**src/rtl/line_xfer_engine.sv**
```systemverilog
// Line transfer engine: turns one whole-line refill or victim writeback from the
// cache arbiter into single-word memory beats and returns the line or a write ack.
module line_xfer_engine #(
  parameter int ADDR_W     = 32,
  parameter int WORD_W     = 32,
  parameter int LINE_WORDS = 8
) (
  input  logic                         clk,
  input  logic                         rst_n,
  input  logic                         req_valid,
  output logic                         req_ready,
  input  logic                         req_write,
  input  logic [ADDR_W-1:0]            req_addr,
  input  logic [WORD_W*LINE_WORDS-1:0] req_wdata,
  output logic                         resp_valid,
  input  logic                         resp_ready,
  output logic                         resp_write,
  output logic [WORD_W*LINE_WORDS-1:0] resp_rdata,
  output logic                         mem_req_valid,
  input  logic                         mem_req_ready,
  output logic                         mem_req_we,
  output logic [ADDR_W-1:0]            mem_req_addr,
  output logic [WORD_W-1:0]            mem_req_wdata,
  input  logic                         mem_rsp_valid,
  input  logic [WORD_W-1:0]            mem_rsp_rdata,
  output logic                         busy
);
  localparam int LINE_W     = WORD_W * LINE_WORDS;
  localparam int LINE_BYTES = LINE_W / 8;
  localparam int BEAT_W     = $clog2(LINE_WORDS);
  localparam int WORD_BYTES = WORD_W / 8;

  typedef enum logic [1:0] {IDLE, SEND, WAIT, DONE} state_t;
  typedef logic [LINE_WORDS-1:0][WORD_W-1:0] line_t;

  state_t            state_q, state_d;
  logic [BEAT_W-1:0] beat_q, beat_d;
  logic              write_q, write_d;
  line_t             line_q, line_d;
  logic [ADDR_W-1:0] base_q, base_d;
  line_t             wdata_q, wdata_d;
  logic              last_beat;

  function automatic logic [ADDR_W-1:0] line_base(input logic [ADDR_W-1:0] addr);
    line_base = addr & ~ADDR_W'(LINE_BYTES - 1);
  endfunction

  // Base is line-aligned, so the sum never carries out of the line offset.
  function automatic logic [ADDR_W-1:0] beat_addr(input logic [ADDR_W-1:0] base,
                                                 input logic [BEAT_W-1:0] beat);
    beat_addr = base + ADDR_W'(beat) * ADDR_W'(WORD_BYTES);
  endfunction

  assign last_beat = (beat_q == BEAT_W'(LINE_WORDS - 1));

  always_comb begin
    state_d = state_q;
    beat_d  = beat_q;
    write_d = write_q;
    base_d  = base_q;
    wdata_d = wdata_q;
    line_d  = line_q;
    unique case (state_q)
      IDLE: begin
        if (req_valid) begin
          state_d = SEND;
          beat_d  = '0;
          write_d = req_write;
          base_d  = line_base(req_addr);
          wdata_d = req_wdata;
          if (!req_write) line_d = '0;
        end
      end
      SEND: begin
        if (mem_req_ready) begin
          if (!write_q)       state_d = WAIT;
          else if (last_beat) state_d = DONE;
          else                beat_d  = beat_q + BEAT_W'(1);
        end
      end
      WAIT: begin
        if (mem_rsp_valid) begin
          line_d[beat_q] = mem_rsp_rdata;
          if (last_beat) begin
            state_d = DONE;
          end else begin
            beat_d  = beat_q + BEAT_W'(1);
            state_d = SEND;
          end
        end
      end
      DONE: begin
        if (resp_ready) state_d = IDLE;
      end
      default: state_d = IDLE;
    endcase
  end

  always_ff @(posedge clk or negedge rst_n) begin
    if (!rst_n) begin
      state_q <= IDLE;
      beat_q  <= '0;
      write_q <= 1'b0;
      line_q  <= '0;
    end else begin
      state_q <= state_d;
      beat_q  <= beat_d;
      write_q <= write_d;
      line_q  <= line_d;
    end
  end

  // Request payload is only observed through gated outputs, so it needs no reset.
  always_ff @(posedge clk) begin
    base_q  <= base_d;
    wdata_q <= wdata_d;
  end

  assign req_ready     = (state_q == IDLE);
  assign busy          = (state_q != IDLE);
  assign mem_req_valid = (state_q == SEND);
  assign mem_req_we    = mem_req_valid && write_q;
  assign mem_req_addr  = mem_req_valid ? beat_addr(base_q, beat_q) : '0;
  assign mem_req_wdata = mem_req_valid ? wdata_q[beat_q] : '0;
  assign resp_valid    = (state_q == DONE);
  assign resp_write    = resp_valid && write_q;
  assign resp_rdata    = (resp_valid && !write_q) ? line_q : '0;

endmodule
```
**config.mk**
```make
export PLATFORM = asap7
export DESIGN_NAME = line_xfer_engine
export DESIGN_NICKNAME = d
export VERILOG_FILES = /design/src/rtl/line_xfer_engine.sv
export SDC_FILE = /design/constraint.sdc
export NUM_CORES = 1
export LEC_CHECK = 0
export BUFFER_PORTS_ARGS = -buffer_cell BUFx2_ASAP7_75t_R
export CORE_MARGIN = 1
export CORE_UTILIZATION = 40
export CORNER = TC
export CTS_CLUSTER_SIZE = 10
export DETAILED_ROUTE_END_ITERATION = 6
export GPL_ROUTABILITY_DRIVEN = 0
export PLACE_DENSITY = 0.72
export SYNTH_ARGS = -nofsm -noshare
export SYNTH_HDL_FRONTEND = slang
export SYNTH_SLANG_ARGS = --single-unit
export TNS_END_PERCENT = 20
```
**constraint.sdc**
```tcl
# times in ps, capacitances in fF
create_clock -name clk -period 241 [get_ports clk]
set_input_delay 36.15 -clock clk [delete_from_list [all_inputs] [get_ports clk]]
set_output_delay 36.15 -clock clk [all_outputs]
set_load 5 [all_outputs]
```
==> metrics.sh, run 1 <==
STATUS='finished, violations left'
VIOLATIONS='setup timing'
WORSTHOLDENDPOINT='beat_q[1]$_DFFE_PN0P_'
CLOCK-SINKS=545
CRITICAL_PATH.MAX_FANOUT=8
PORT_BUFFERS=645
WIRE_PER_INST_UM=2.94
HOLDCRITSTARTPOINT='req_valid'
PERIOD_MINUS_SLACK_PS=417
ROWS=111
YOSYSSEQAREASHARE_PCT=49.9
POST_SYNTH_MAIN_AREA_CONTRIBUTORS='DFFASRHQNx1_ASAP7_75t_R 27%, DFFHQNx1_ASAP7_75t_R 23%, AO21x1_ASAP7_75t_R 8.5%, AO32x1_ASAP7_75t_R 8.2%, NOR2x1_ASAP7_75t_R 7.7%'
FINCLKSKEW_PS=12.9
R2R_WORST_PATH_DEPTH=8
NFILLCELLS=3446
LAYOUT_COMMON_CELLS='1501 x BUFx2_ASAP7_75t_R, 358 x INVx1_ASAP7_75t_R, 323 x AO21x1_ASAP7_75t_R'
WORST_SETUP_HOLD_PATH_CLK_SLEW_PS=12
TIMING.SETUP.CRITICAL_PATH_CLASS='reg -> out'
FINISH.INSTANCE_AREA_UM2=579
CLOCKBUFFERDEPTH=3
SERIES_OF_CELL_INSTANCES_ALONG_THE_CRITICAL_PATH='BUFx6f > BUFx12f > BUFx12f > NAND2x1 > OA211x2 > OA21x2 > AO21x2 > BUFx6f'
DIEAREA_UM2=1040
AREA_GROWTH_SYN_TO_LAYOUT_PCT=58.7
SETUP-VIOLATIONS-FINAL=869
TIMING.FINAL.CRIT_SHARE_PCT=173
CTS_TREE='built'
DRT-PASS1-ITER-COUNT=4
DR_WL_M3_MM=7.61
HP-CLASS='in -> reg'
TIMING.CRITICAL_PATH.FROM_TYPE='flop'
FINAL_HOLD_VIOL_COUNT=0
WORSTPATHARRIVAL_PS=381
UNREPAIRED_SETUP_ENDPOINTS_AFTER_GLOBAL_ROUTING='true'
DRT_DRC_VIOLATIONS_LEFT=0
GRT_OVERFLOW=0
SETUP.WORST_PATH.END_CLASS='output pin'
CTS_ROOT_BUF='BUFx8_ASAP7_75t_R'
CPMAXSTAGEDELAYCELL='DFFASRHQNx1_ASAP7_75t_R'
DRV_SLEW=0
CELLPOWERDENSITY_nW_PER_UM2=28200
POSTSYNTHCELLCOUNT=2692
POSTSYNTHREGISTERBITS=545
DIE_WIDTH_UM=32.2
TOTAL_ROUTED_WIRELENGTH_MM=15.0
CELL_TYPE_WITH_THE_LARGEST_TOTAL_AREA_AFTER_SYNTHESIS='DFFASRHQNx1_ASAP7_75t_R'
IO_PINS=653
START_UTIL_PCT=40.4
END_OF_THE_WORST_REGISTER_TO_REGISTER_PATH='line_q[127]$_DFFE_PN0P_'
NUM_VIAS=38284
POSTLAYOUTCOREUTIL_PCT=64.1
LAYOUT.CELLS.MOST_COMMON='BUFx2_ASAP7_75t_R'
CLK-INSERTION-DELAY-LATE_PS=108
CRITICAL-PATH-MAX-STAGE-DELAY_PS=58
VDD.IR_DROP.WORST_V=0.00960
RR_STARTPOINT='beat_q[1]$_DFFE_PN0P_'
LARGEST_NET_DEGREE_AT_THE_START_OF_GLOBAL_ROUTING=56
GRTUSAGETOTAL_PCT=14.8
MAX_FREQ_GHz=2.40
PATH_BUF_INV=4
CPLARGESTDELAYFAMILY='compound AO/OA/AOI/OAI gates'
LAYOUT.NETS=5126
WL_M2_MM=3.78
DIE-HEIGHT_UM=32.2
WORST_MAX_SLEW_MARGIN_EXPRESSED_RELATIVE_TO_THE_LIMIT_PCT=24.0
FINAL-INSTANCE-COUNT-EXCL-FILL=5106
TIMING.MAX_CAP.VIOLATIONS=0
SYNTHESIS.AREA_PER_INSTANCE_UM2=0.135
AREA.SEQUENTIAL_UM2=182
CTS-BUFFERS-INSERTED=60
H-TREE-DEPTH=2
SYNTH_WARNINGS=1
CORE_AREA_UM2=903
TIMING.FINAL.WS_SETUP_PS=-176
SYNTH.CELL_AREA_UM2=365
PLACEMENT.CELL_AREA_UM2=433
DRTANTENNAVIOLNETS=0
POWER_LEAKAGE_uW=0.541
MULTI_INPUT_COMB_AREA_UM2=156
PLACEDCELLCOUNT=3779
MIN_DELAY_PATH_DEPTH=5
REG2REG_SLACK_PS=-85
CRITPATHREQUIREDTIME_PS=205
WORST_SLEW_PIN_TRAN_PS=243
SHARE_OF_POST_ROUTE_CELLS_WITH_DRIVE_STRENGTH_ABOVE_1_PCT=50.5
SYNTH_LARGEST_TYPE_AREA_FRACTION_PCT=27.2
VIAS_PER_CELL=7.50
DRT-INITIAL-DRC-COUNT=1256
GRT_FIRST_PASS_WIRELENGTH_MM=19.1
WL_M4_MM=2.67
HPWL_MM=8.12
TOTAL_POWER_uW=16300
SYNTH_CELL_TYPES=27
DIODES_INSERTED=0
FIRST_GLOBAL_VIAS=31760
==> how the worst max path moves through the flow <==
stage	cells past startpoint	end	from	slack (ps)
5_1_grt	8	mem_req_wdata[15]	beat_q[1]$_DFFE_PN0P_	-186
4_1_cts	8	mem_req_wdata[21]	beat_q[1]$_DFFE_PN0P_	-171
3_5_place_dp	7	mem_req_wdata[28]	beat_q[1]$_DFFE_PN0P_	-64
6_report	8	mem_req_wdata[15]	beat_q[1]$_DFFE_PN0P_	-176
2_1_floorplan	5	resp_rdata[100]	state_q[0]$_DFFE_PN0P_	-28
3_3_place_gp	7	mem_req_wdata[24]	beat_q[1]$_DFFE_PN0P_	-64
==> synth_stat cells, drive strengths merged <==
cell	count
TIELO	1
DFFASRHQN	262
OAI22	1
NOR2	321
BUF	258
INV	362
DFFHQN	283
OA221	1
OA21	36
OA211	98
OA31	2
OAI21	33
AO32	256
NAND2	102
AOI221	1
OA22	1
AOI22	3
OR3	10
AO21	355
OR2	35
TIEHI	1
AND2	3
AND3	267
==> worst register-to-register path, stage by stage (launching register included) <==
cell and delay (ps):
DFFASRHQNx1_ASAP7_75t_R 59, BUFx6f_ASAP7_75t_R 29, BUFx12f_ASAP7_75t_R 25, BUFx12f_ASAP7_75t_R 28
OR2x2_ASAP7_75t_R 29, OA21x2_ASAP7_75t_R 24, OR3x1_ASAP7_75t_R 32, BUFx6f_ASAP7_75t_R 25
AO32x1_ASAP7_75t_R 58
==> where the power goes <==
part,internal [uW],switching (uW)
logic,4160,4250
clock network,1790,1130
registers,4220,770
total,10200,6150
==> flip-flops by register name, indices dropped and copies added (netlist names) <==
signal	cells
write_q	1
beat_q	3
line_q	256
wdata_q	256
state_q	2
base_q	27
==> logic make-up after synthesis <==
group / count (synthesis) / synth area share, %
flops: 545 / 49.9
other cells: 2 / 0.0240
simple gates: 738 / 17.7
compound gates: 787 / 22.3
buf+inv: 620 / 10.1
==> per-layer routing <==
metal	global-route usage, %	vias up	share of wire, %
M5	4.21	24	6.3
M7	0.0375	-	0.060
M1	-	13116	-
M2	29.9	19689	25
M3	31.6	4662	51
M4	6.41	789	18
M6	0.0239	4	0.080
==> cell type report <==
class / instances / area share [%]
Timing Repair Buffer: 2041 / 31.8
Sequential cell: 545 / 31.4
Multi-Input combinational cell: 1525 / 26.9
Clock buffer: 89 / 3.63
Inverter: 362 / 2.76
Tie cell: 264 / 2.00
Tap cell: 278 / 1.40
Clock inverter: 2 / 0.0907
==> what timing repair did <==
action	in CTS	in global routing
setup buffers	17	23
pin swaps	21	110
gates resized for setup	566	274
gates cloned	43	11
endpoints found under the setup margin	869	869
endpoints found under the hold margin	755	228
hold buffers	788	362
==> metrics by stage <==
step	worst slack [ps]	hold slack (ps)	setup TNS (ps)
floorplan	-28.1	15.0	-10276
global placement	-64.1	49.6	-26107
detailed placement	-63.5	49.9	-27098
CTS	-171	-21.6	-85830
global route	-186	-0.632	-87041
finish	-176	3.46	-80079
No activity file was read; power rests on OpenSTA's default activity.
==> run 2: changes to the inputs <==
==> constraint.sdc (replaced) <==
# times in ps, capacitances in fF
create_clock -name clk -period 241 [get_ports clk]
set_input_delay 24.1 -clock clk [delete_from_list [all_inputs] [get_ports clk]]
set_output_delay 24.1 -clock clk [all_outputs]
set_load 5 [all_outputs]
==> run 2 against run 1 <==
Against the previous run:
- the flow still finishes with violations (setup timing)
- routed wire length up 2.6%
- core utilization increased by 0.11 points
- global-route usage hardly changed
- sequential power rose by 1%
- die area unchanged
- clock skew decreased by 2.0 ps
- setup slack better by 7.5 ps
- sequential share of layout area is 0.053 points lower
- largest cell class unchanged
==> metrics.sh, run 2 (synthesis results as in run 1) <==
CTS-BUFFERS-INSERTED=60
POWER_LEAKAGE_uW=0.531
DRTANTENNAVIOLNETS=0
NUM_VIAS=39276
SHARE_OF_POST_ROUTE_CELLS_WITH_DRIVE_STRENGTH_ABOVE_1_PCT=51.4
WL_M4_MM=2.44
DRT-INITIAL-DRC-COUNT=1263
CRITICAL_PATH.MAX_FANOUT=19
VDD.IR_DROP.WORST_V=0.00935
CTS_ROOT_BUF='BUFx8_ASAP7_75t_R'
POWER.CLOCK.FRACTION_PCT=18.4
AREA_GROWTH_SYN_TO_LAYOUT_PCT=59.0
SETUP-TNS-FINAL_PS=-67339
TOP_REGS='line_q (256), wdata_q (256), base_q (27)'
DRT_DRC_VIOLATIONS_LEFT=0
DIEAREA_UM2=1040
TOTAL_ROUTED_WIRELENGTH_MM=15.4
UNREPAIRED_SETUP_ENDPOINTS_AFTER_GLOBAL_ROUTING='true'
CELLPOWERDENSITY_nW_PER_UM2=27600
CORE_AREA_UM2=903
CTS_TREE='built'
GRTUSAGETOTAL_PCT=14.8
GRT_OVERFLOW=0
H-TREE-DEPTH=2
CLK-INSERTION-DELAY-LATE_PS=105
HP-CLASS='in -> reg'
PERIOD_MINUS_SLACK_PS=410
VIAS_PER_CELL=7.51
FINCLKSKEW_PS=10.9
WORST_SLEW_PIN_TRAN_PS=206
DR_WL_M3_MM=7.95
SETUP-VIOLATIONS-FINAL=868
PWR-SHARE-COMB_PCT=50.1
IO_PINS=653
LARGEST_NET_DEGREE_AT_THE_START_OF_GLOBAL_ROUTING=67
START_UTIL_PCT=40.4
DIE_WIDTH_UM=32.2
SETUP.WORST_PATH.END_CLASS='output pin'
LAYOUT_COMMON_CELLS='1719 x BUFx2_ASAP7_75t_R, 358 x INVx1_ASAP7_75t_R, 323 x AO21x1_ASAP7_75t_R'
FIRST_GLOBAL_VIAS=31714
TIMING.FINAL.CRIT_SHARE_PCT=170
WORSTPATHARRIVAL_PS=386
WORST_MAX_SLEW_MARGIN_EXPRESSED_RELATIVE_TO_THE_LIMIT_PCT=35.6
DIODES_INSERTED=0
TIMING.FINAL.WS_SETUP_PS=-169
WIRE_PER_INST_UM=2.95
GRT_FIRST_PASS_WIRELENGTH_MM=19.0
TIMING.SETUP.CRITICAL_PATH_CLASS='reg -> out'
PORT_BUFFERS=645
DRT-PASS1-ITER-COUNT=4
LAYOUT.NETS=5247
CRITPATHREQUIREDTIME_PS=217
POWER.INTERNAL_uW=9890
CLOCK-SINKS=545
PLACEMENT.SETUP.WORST_SLACK_PS=-46.1
FINAL_HOLD_VIOL_COUNT=0
HPWL_MM=8.48
WL_M2_MM=3.90
STATUS='finished, violations left'
POWER.SEQUENTIAL.FRACTION_PCT=31.5
TIMING.MAX_CAP.VIOLATIONS=0
VIOLATIONS='setup timing'
DRV_SLEW=0
WORST_SETUP_HOLD_PATH_CLK_SLEW_PS=14
MAX_FREQ_GHz=2.44
NETSWITCHINGFRACTION_PCT=38.3
TIMING.CRITICAL_PATH.FROM_TYPE='flop'
CLOCKBUFFERDEPTH=3
ROWS=111
DIE-HEIGHT_UM=32.2
LAYOUT.CELLS.MOST_COMMON='BUFx2_ASAP7_75t_R'
SWITCHINGPOWER_uW=6130
## run 2: power by group through the flow
| stage | clock, uW | combinational, uW | sequential (uW) |
|---|---|---|---|
| after floorplan | 0 | 5090 | 4870 |
| after global placement | 0 | 6270 | 5010 |
| after detailed placement | 0 | 6310 | 5010 |
| after CTS | 2930 | 7120 | 4960 |
| after global routing | 3030 | 8220 | 5080 |
| final | 2950 | 8030 | 5040 |
## run 2: worst max-delay path, cell delays in order (launching register included)
cell and delay (ps):
DFFASRHQNx1_ASAP7_75t_R 67, BUFx10_ASAP7_75t_R 34, BUFx6f_ASAP7_75t_R 32, NAND2x1_ASAP7_75t_R 17, OA211x2_ASAP7_75t_R 41, OA21x2_ASAP7_75t_R 27
AO21x2_ASAP7_75t_R 27, BUFx2_ASAP7_75t_R 28
## run 2: final cells by class
class,count,area [um^2]
multi-input cells,1525,154
well taps,278,8.11
clock buffers,90,21.3
fillers,3479,323
tie cells,264,11.5
repair buffers,2162,186
flip-flops and latches,545,182
inverters,362,15.9
clock inverters,2,0.292
## run 2: worst paths after layout
kind	cells past startpoint	startpoint	to	slack [ps]
max reg2reg	8	state_q[1]$_DFFE_PN0P_	line_q[53]$_DFFE_PN0P_	-73
max	7	beat_q[1]$_DFFE_PN0P_	mem_req_wdata[12]	-169
min in group asynchronous	6	rst_n	line_q[240]$_DFFE_PN0P_	31
min reg2reg	2	line_q[156]$_DFFE_PN0P_	line_q[156]$_DFFE_PN0P_	68
max in group asynchronous	7	rst_n	line_q[100]$_DFFE_PN0P_	97
min	6	req_wdata[116]	wdata_q[116]$_DFFE_PP_	4
## run 2: metal layers
metal  part of all wire (%)  global-route usage (%)  up-vias
M1                        -                       -    13359
M2                       25                    29.5    20487
M3                       52                    32.2     4600
M4                       16                    5.81      804
M5                      7.1                    4.43       20
M6                     0.11                       0        6
M7                     0.12                       0        -
## run 2: per-stage QoR
step                      instances  hold WS (ps)  power, uW  util (%)  instance area, um^2
after detailed placement       3779          30.9      11300      47.9                  433
after CTS                      4695         -34.9      15000      58.6                  529
final                          5228          4.41      16000      64.2                  580
after floorplan                2954          2.94       9960         -                  378
after global placement         3779          31.4      11300      47.9                  433
after global routing           5228          1.75      16300      64.2                  580
## run 2: what timing repair did
action,in CTS,in global routing
hold buffers,783,507
cloned,26,17
endpoints found under the setup margin,866,868
setup buffers,15,14
pin swaps,11,11
hold endpoints to repair,753,253
==> run 3: changes to the inputs <==
ABC_AREA = 0   (was not set)
PLACE_DENSITY = 0.76   (was 0.72)
==> run 3 against run 2 <==
Against the previous run:
- the run still ends with setup timing unresolved
- combinational power rose by 2%
- core utilization fell by 0.45 points
- count of clock-buffer cells in the layout fell by 1
- routed wire length rose by 3.1%
- cell area fell by 0.70%
- critical endpoint is now mem_req_wdata[14]
- largest cell class unchanged
- largest power group unchanged
==> metrics.sh, run 3 (synthesis results as in run 1) <==
DIODES_INSERTED=0
CTS_ROOT_BUF='BUFx8_ASAP7_75t_R'
TOP_REGS='line_q (256), wdata_q (256), base_q (27)'
DRTANTENNAVIOLNETS=0
DIEAREA_UM2=1040
LAYOUT.CELLS.MOST_COMMON='BUFx2_ASAP7_75t_R'
NUM_VIAS=39609
CLOCKBUFFERDEPTH=3
TOTAL_ROUTED_WIRELENGTH_MM=15.9
GRT_OVERFLOW=0
GRT_FIRST_PASS_WIRELENGTH_MM=19.0
TOTAL_POWER_uW=16200
CTS-BUFFERS-INSERTED=60
DRT_DRC_VIOLATIONS_LEFT=0
WORST_MAX_SLEW_MARGIN_EXPRESSED_RELATIVE_TO_THE_LIMIT_PCT=61.8
IO_PINS=653
STATUS='finished, violations left'
CRITPATHREQUIREDTIME_PS=217
SHARE_OF_POST_ROUTE_CELLS_WITH_DRIVE_STRENGTH_ABOVE_1_PCT=50.7
SERIES_OF_CELL_INSTANCES_ALONG_THE_CRITICAL_PATH='BUFx10 > BUFx12f > NAND2x1 > OA211x2 > OA21x2 > AO21x2 > BUFx6f'
FIRST_GLOBAL_VIAS=31935
VDD.IR_DROP.WORST_V=0.0117
POWER_LEAKAGE_uW=0.523
AREA_GROWTH_SYN_TO_LAYOUT_PCT=57.9
CLK-INSERTION-DELAY-LATE_PS=106
ROWS=111
FINCLKSKEW_PS=11.0
UNREPAIRED_SETUP_ENDPOINTS_AFTER_GLOBAL_ROUTING='true'
TIMING.MAX_CAP.VIOLATIONS=0
DRV_SLEW=0
DRT-PASS1-ITER-COUNT=5
PLACEDCELLCOUNT=3765
PORT_BUFFERS=645
WIRE_PER_INST_UM=3.05
CRITICAL_PATH.MAX_FANOUT=30
PATH_BUF_INV=3
SETUP.WORST_PATH.END_CLASS='output pin'
VIAS_PER_CELL=7.59
MAX_FREQ_GHz=2.42
LAYOUT_COMMON_CELLS='1705 x BUFx2_ASAP7_75t_R, 358 x INVx1_ASAP7_75t_R, 323 x AO21x1_ASAP7_75t_R'
HPWL_MM=8.36
CPMAXSTAGEDELAYCELL='DFFASRHQNx1_ASAP7_75t_R'
H-TREE-DEPTH=2
CELLPOWERDENSITY_nW_PER_UM2=28100
HP-CLASS='in -> reg'
WORST_SETUP_HOLD_PATH_CLK_SLEW_PS=12
START_UTIL_PCT=40.4
DR_WL_M3_MM=8.04
SETUP-TNS-FINAL_PS=-96687
CTS_TREE='built'
PLACEMENT.CELL_AREA_UM2=432
VIOLATIONS='setup timing'
CORE_AREA_UM2=903
WL_M2_MM=3.90
TIMING.FINAL.CRIT_SHARE_PCT=172
CRITICAL-PATH-MAX-STAGE-DELAY_PS=66
FINAL-INSTANCE-COUNT-EXCL-FILL=5216
SETUP-VIOLATIONS-FINAL=869
CLOCK-SINKS=545
FINISH.INSTANCE_AREA_UM2=576
GRTUSAGETOTAL_PCT=14.7
WL_M4_MM=2.59
DRT-INITIAL-DRC-COUNT=1362
TIMING.SETUP.CRITICAL_PATH_CLASS='reg -> out'
WORST_SLEW_PIN_TRAN_PS=122
TIMING.CRITICAL_PATH.FROM_TYPE='flop'
LARGEST_NET_DEGREE_AT_THE_START_OF_GLOBAL_ROUTING=64
DIE-HEIGHT_UM=32.2
FINAL_HOLD_VIOL_COUNT=0
DIE_WIDTH_UM=32.2
PERIOD_MINUS_SLACK_PS=414
FINAL.HOLD.WORST_SLACK_PS=4.64
CPLARGESTDELAYFAMILY='compound AO/OA/AOI/OAI gates'
LAYOUT.NETS=5236
TIMING.FINAL.WS_SETUP_PS=-173
WORSTPATHARRIVAL_PS=389
## run 3: tightest hold or removal path, cell delays in order
cell and delay (ps):
BUFx2_ASAP7_75t_R 15, BUFx2_ASAP7_75t_R 17, BUFx2_ASAP7_75t_R 17, BUFx2_ASAP7_75t_R 17
BUFx2_ASAP7_75t_R 17, AO21x1_ASAP7_75t_R 20
## run 3: power by group
part	internal (uW)	total (uW)	switching, uW
logic	3920	8160	4230
clock network	1810	2950	1140
registers	4220	5070	842
total	9960	16200	6210
## run 3: through the flow
| stage | util, % | setup slack [ps] |
|---|---|---|
| floorplan | - | -16.0 |
| global placement | 47.9 | -51.5 |
| detailed placement | 47.9 | -52.0 |
| CTS | 58.6 | -166 |
| global route | 63.7 | -179 |
| finish | 63.7 | -173 |
## run 3: layout make-up
| cell class | count | area, um^2 |
|---|---|---|
| sequential | 545 | 182 |
| clock inverter | 2 | 0.292 |
| fill | 3375 | 327 |
| timing repair buffer | 2151 | 185 |
| inverter | 362 | 16.0 |
| tap | 278 | 8.11 |
| multi-input combinational | 1525 | 151 |
| tie | 264 | 11.5 |
| clock buffer | 89 | 21.2 |
## run 3: final timing paths
path | startpoint | endpoint | slack (ps) | cells after the start
worst max-delay path | beat_q[1]$_DFFE_PN0P_ | mem_req_wdata[14] | -173 | 7
worst min-delay path | req_wdata[117] | wdata_q[117]$_DFFE_PP_ | 5 | 6
worst max register to register | state_q[1]$_DFFE_PN0P_ | line_q[96]$_DFFE_PN0P_ | -127 | 10
worst min register to register | line_q[38]$_DFFE_PN0P_ | line_q[38]$_DFFE_PN0P_ | 68 | 2
max in group asynchronous | rst_n | beat_q[1]$_DFFE_PN0P_ | 103 | 7
min in group asynchronous | rst_n | line_q[73]$_DFFE_PN0P_ | 20 | 6
## run 3: timing repair
| action | 4_1_cts | 5_1_grt |
|---|---|---|
| endpoints found under the hold margin | 807 | 254 |
| gates cloned | 23 | 15 |
| hold buffers | 783 | 507 |
| pin swaps | 2 | 1 |
| setup buffers | 21 | 19 |
| endpoints found under the setup margin | 854 | 869 |
## run 3: routing by layer
| metal | GRT usage, % | share of wire [%] |
|---|---|---|
| M4 | 6.12 | 16 |
| M2 | 29.2 | 25 |
| M3 | 31.5 | 51 |
| M7 | 0 | 0.13 |
| M5 | 5.00 | 8.3 |
| M6 | 0 | 0.13 |
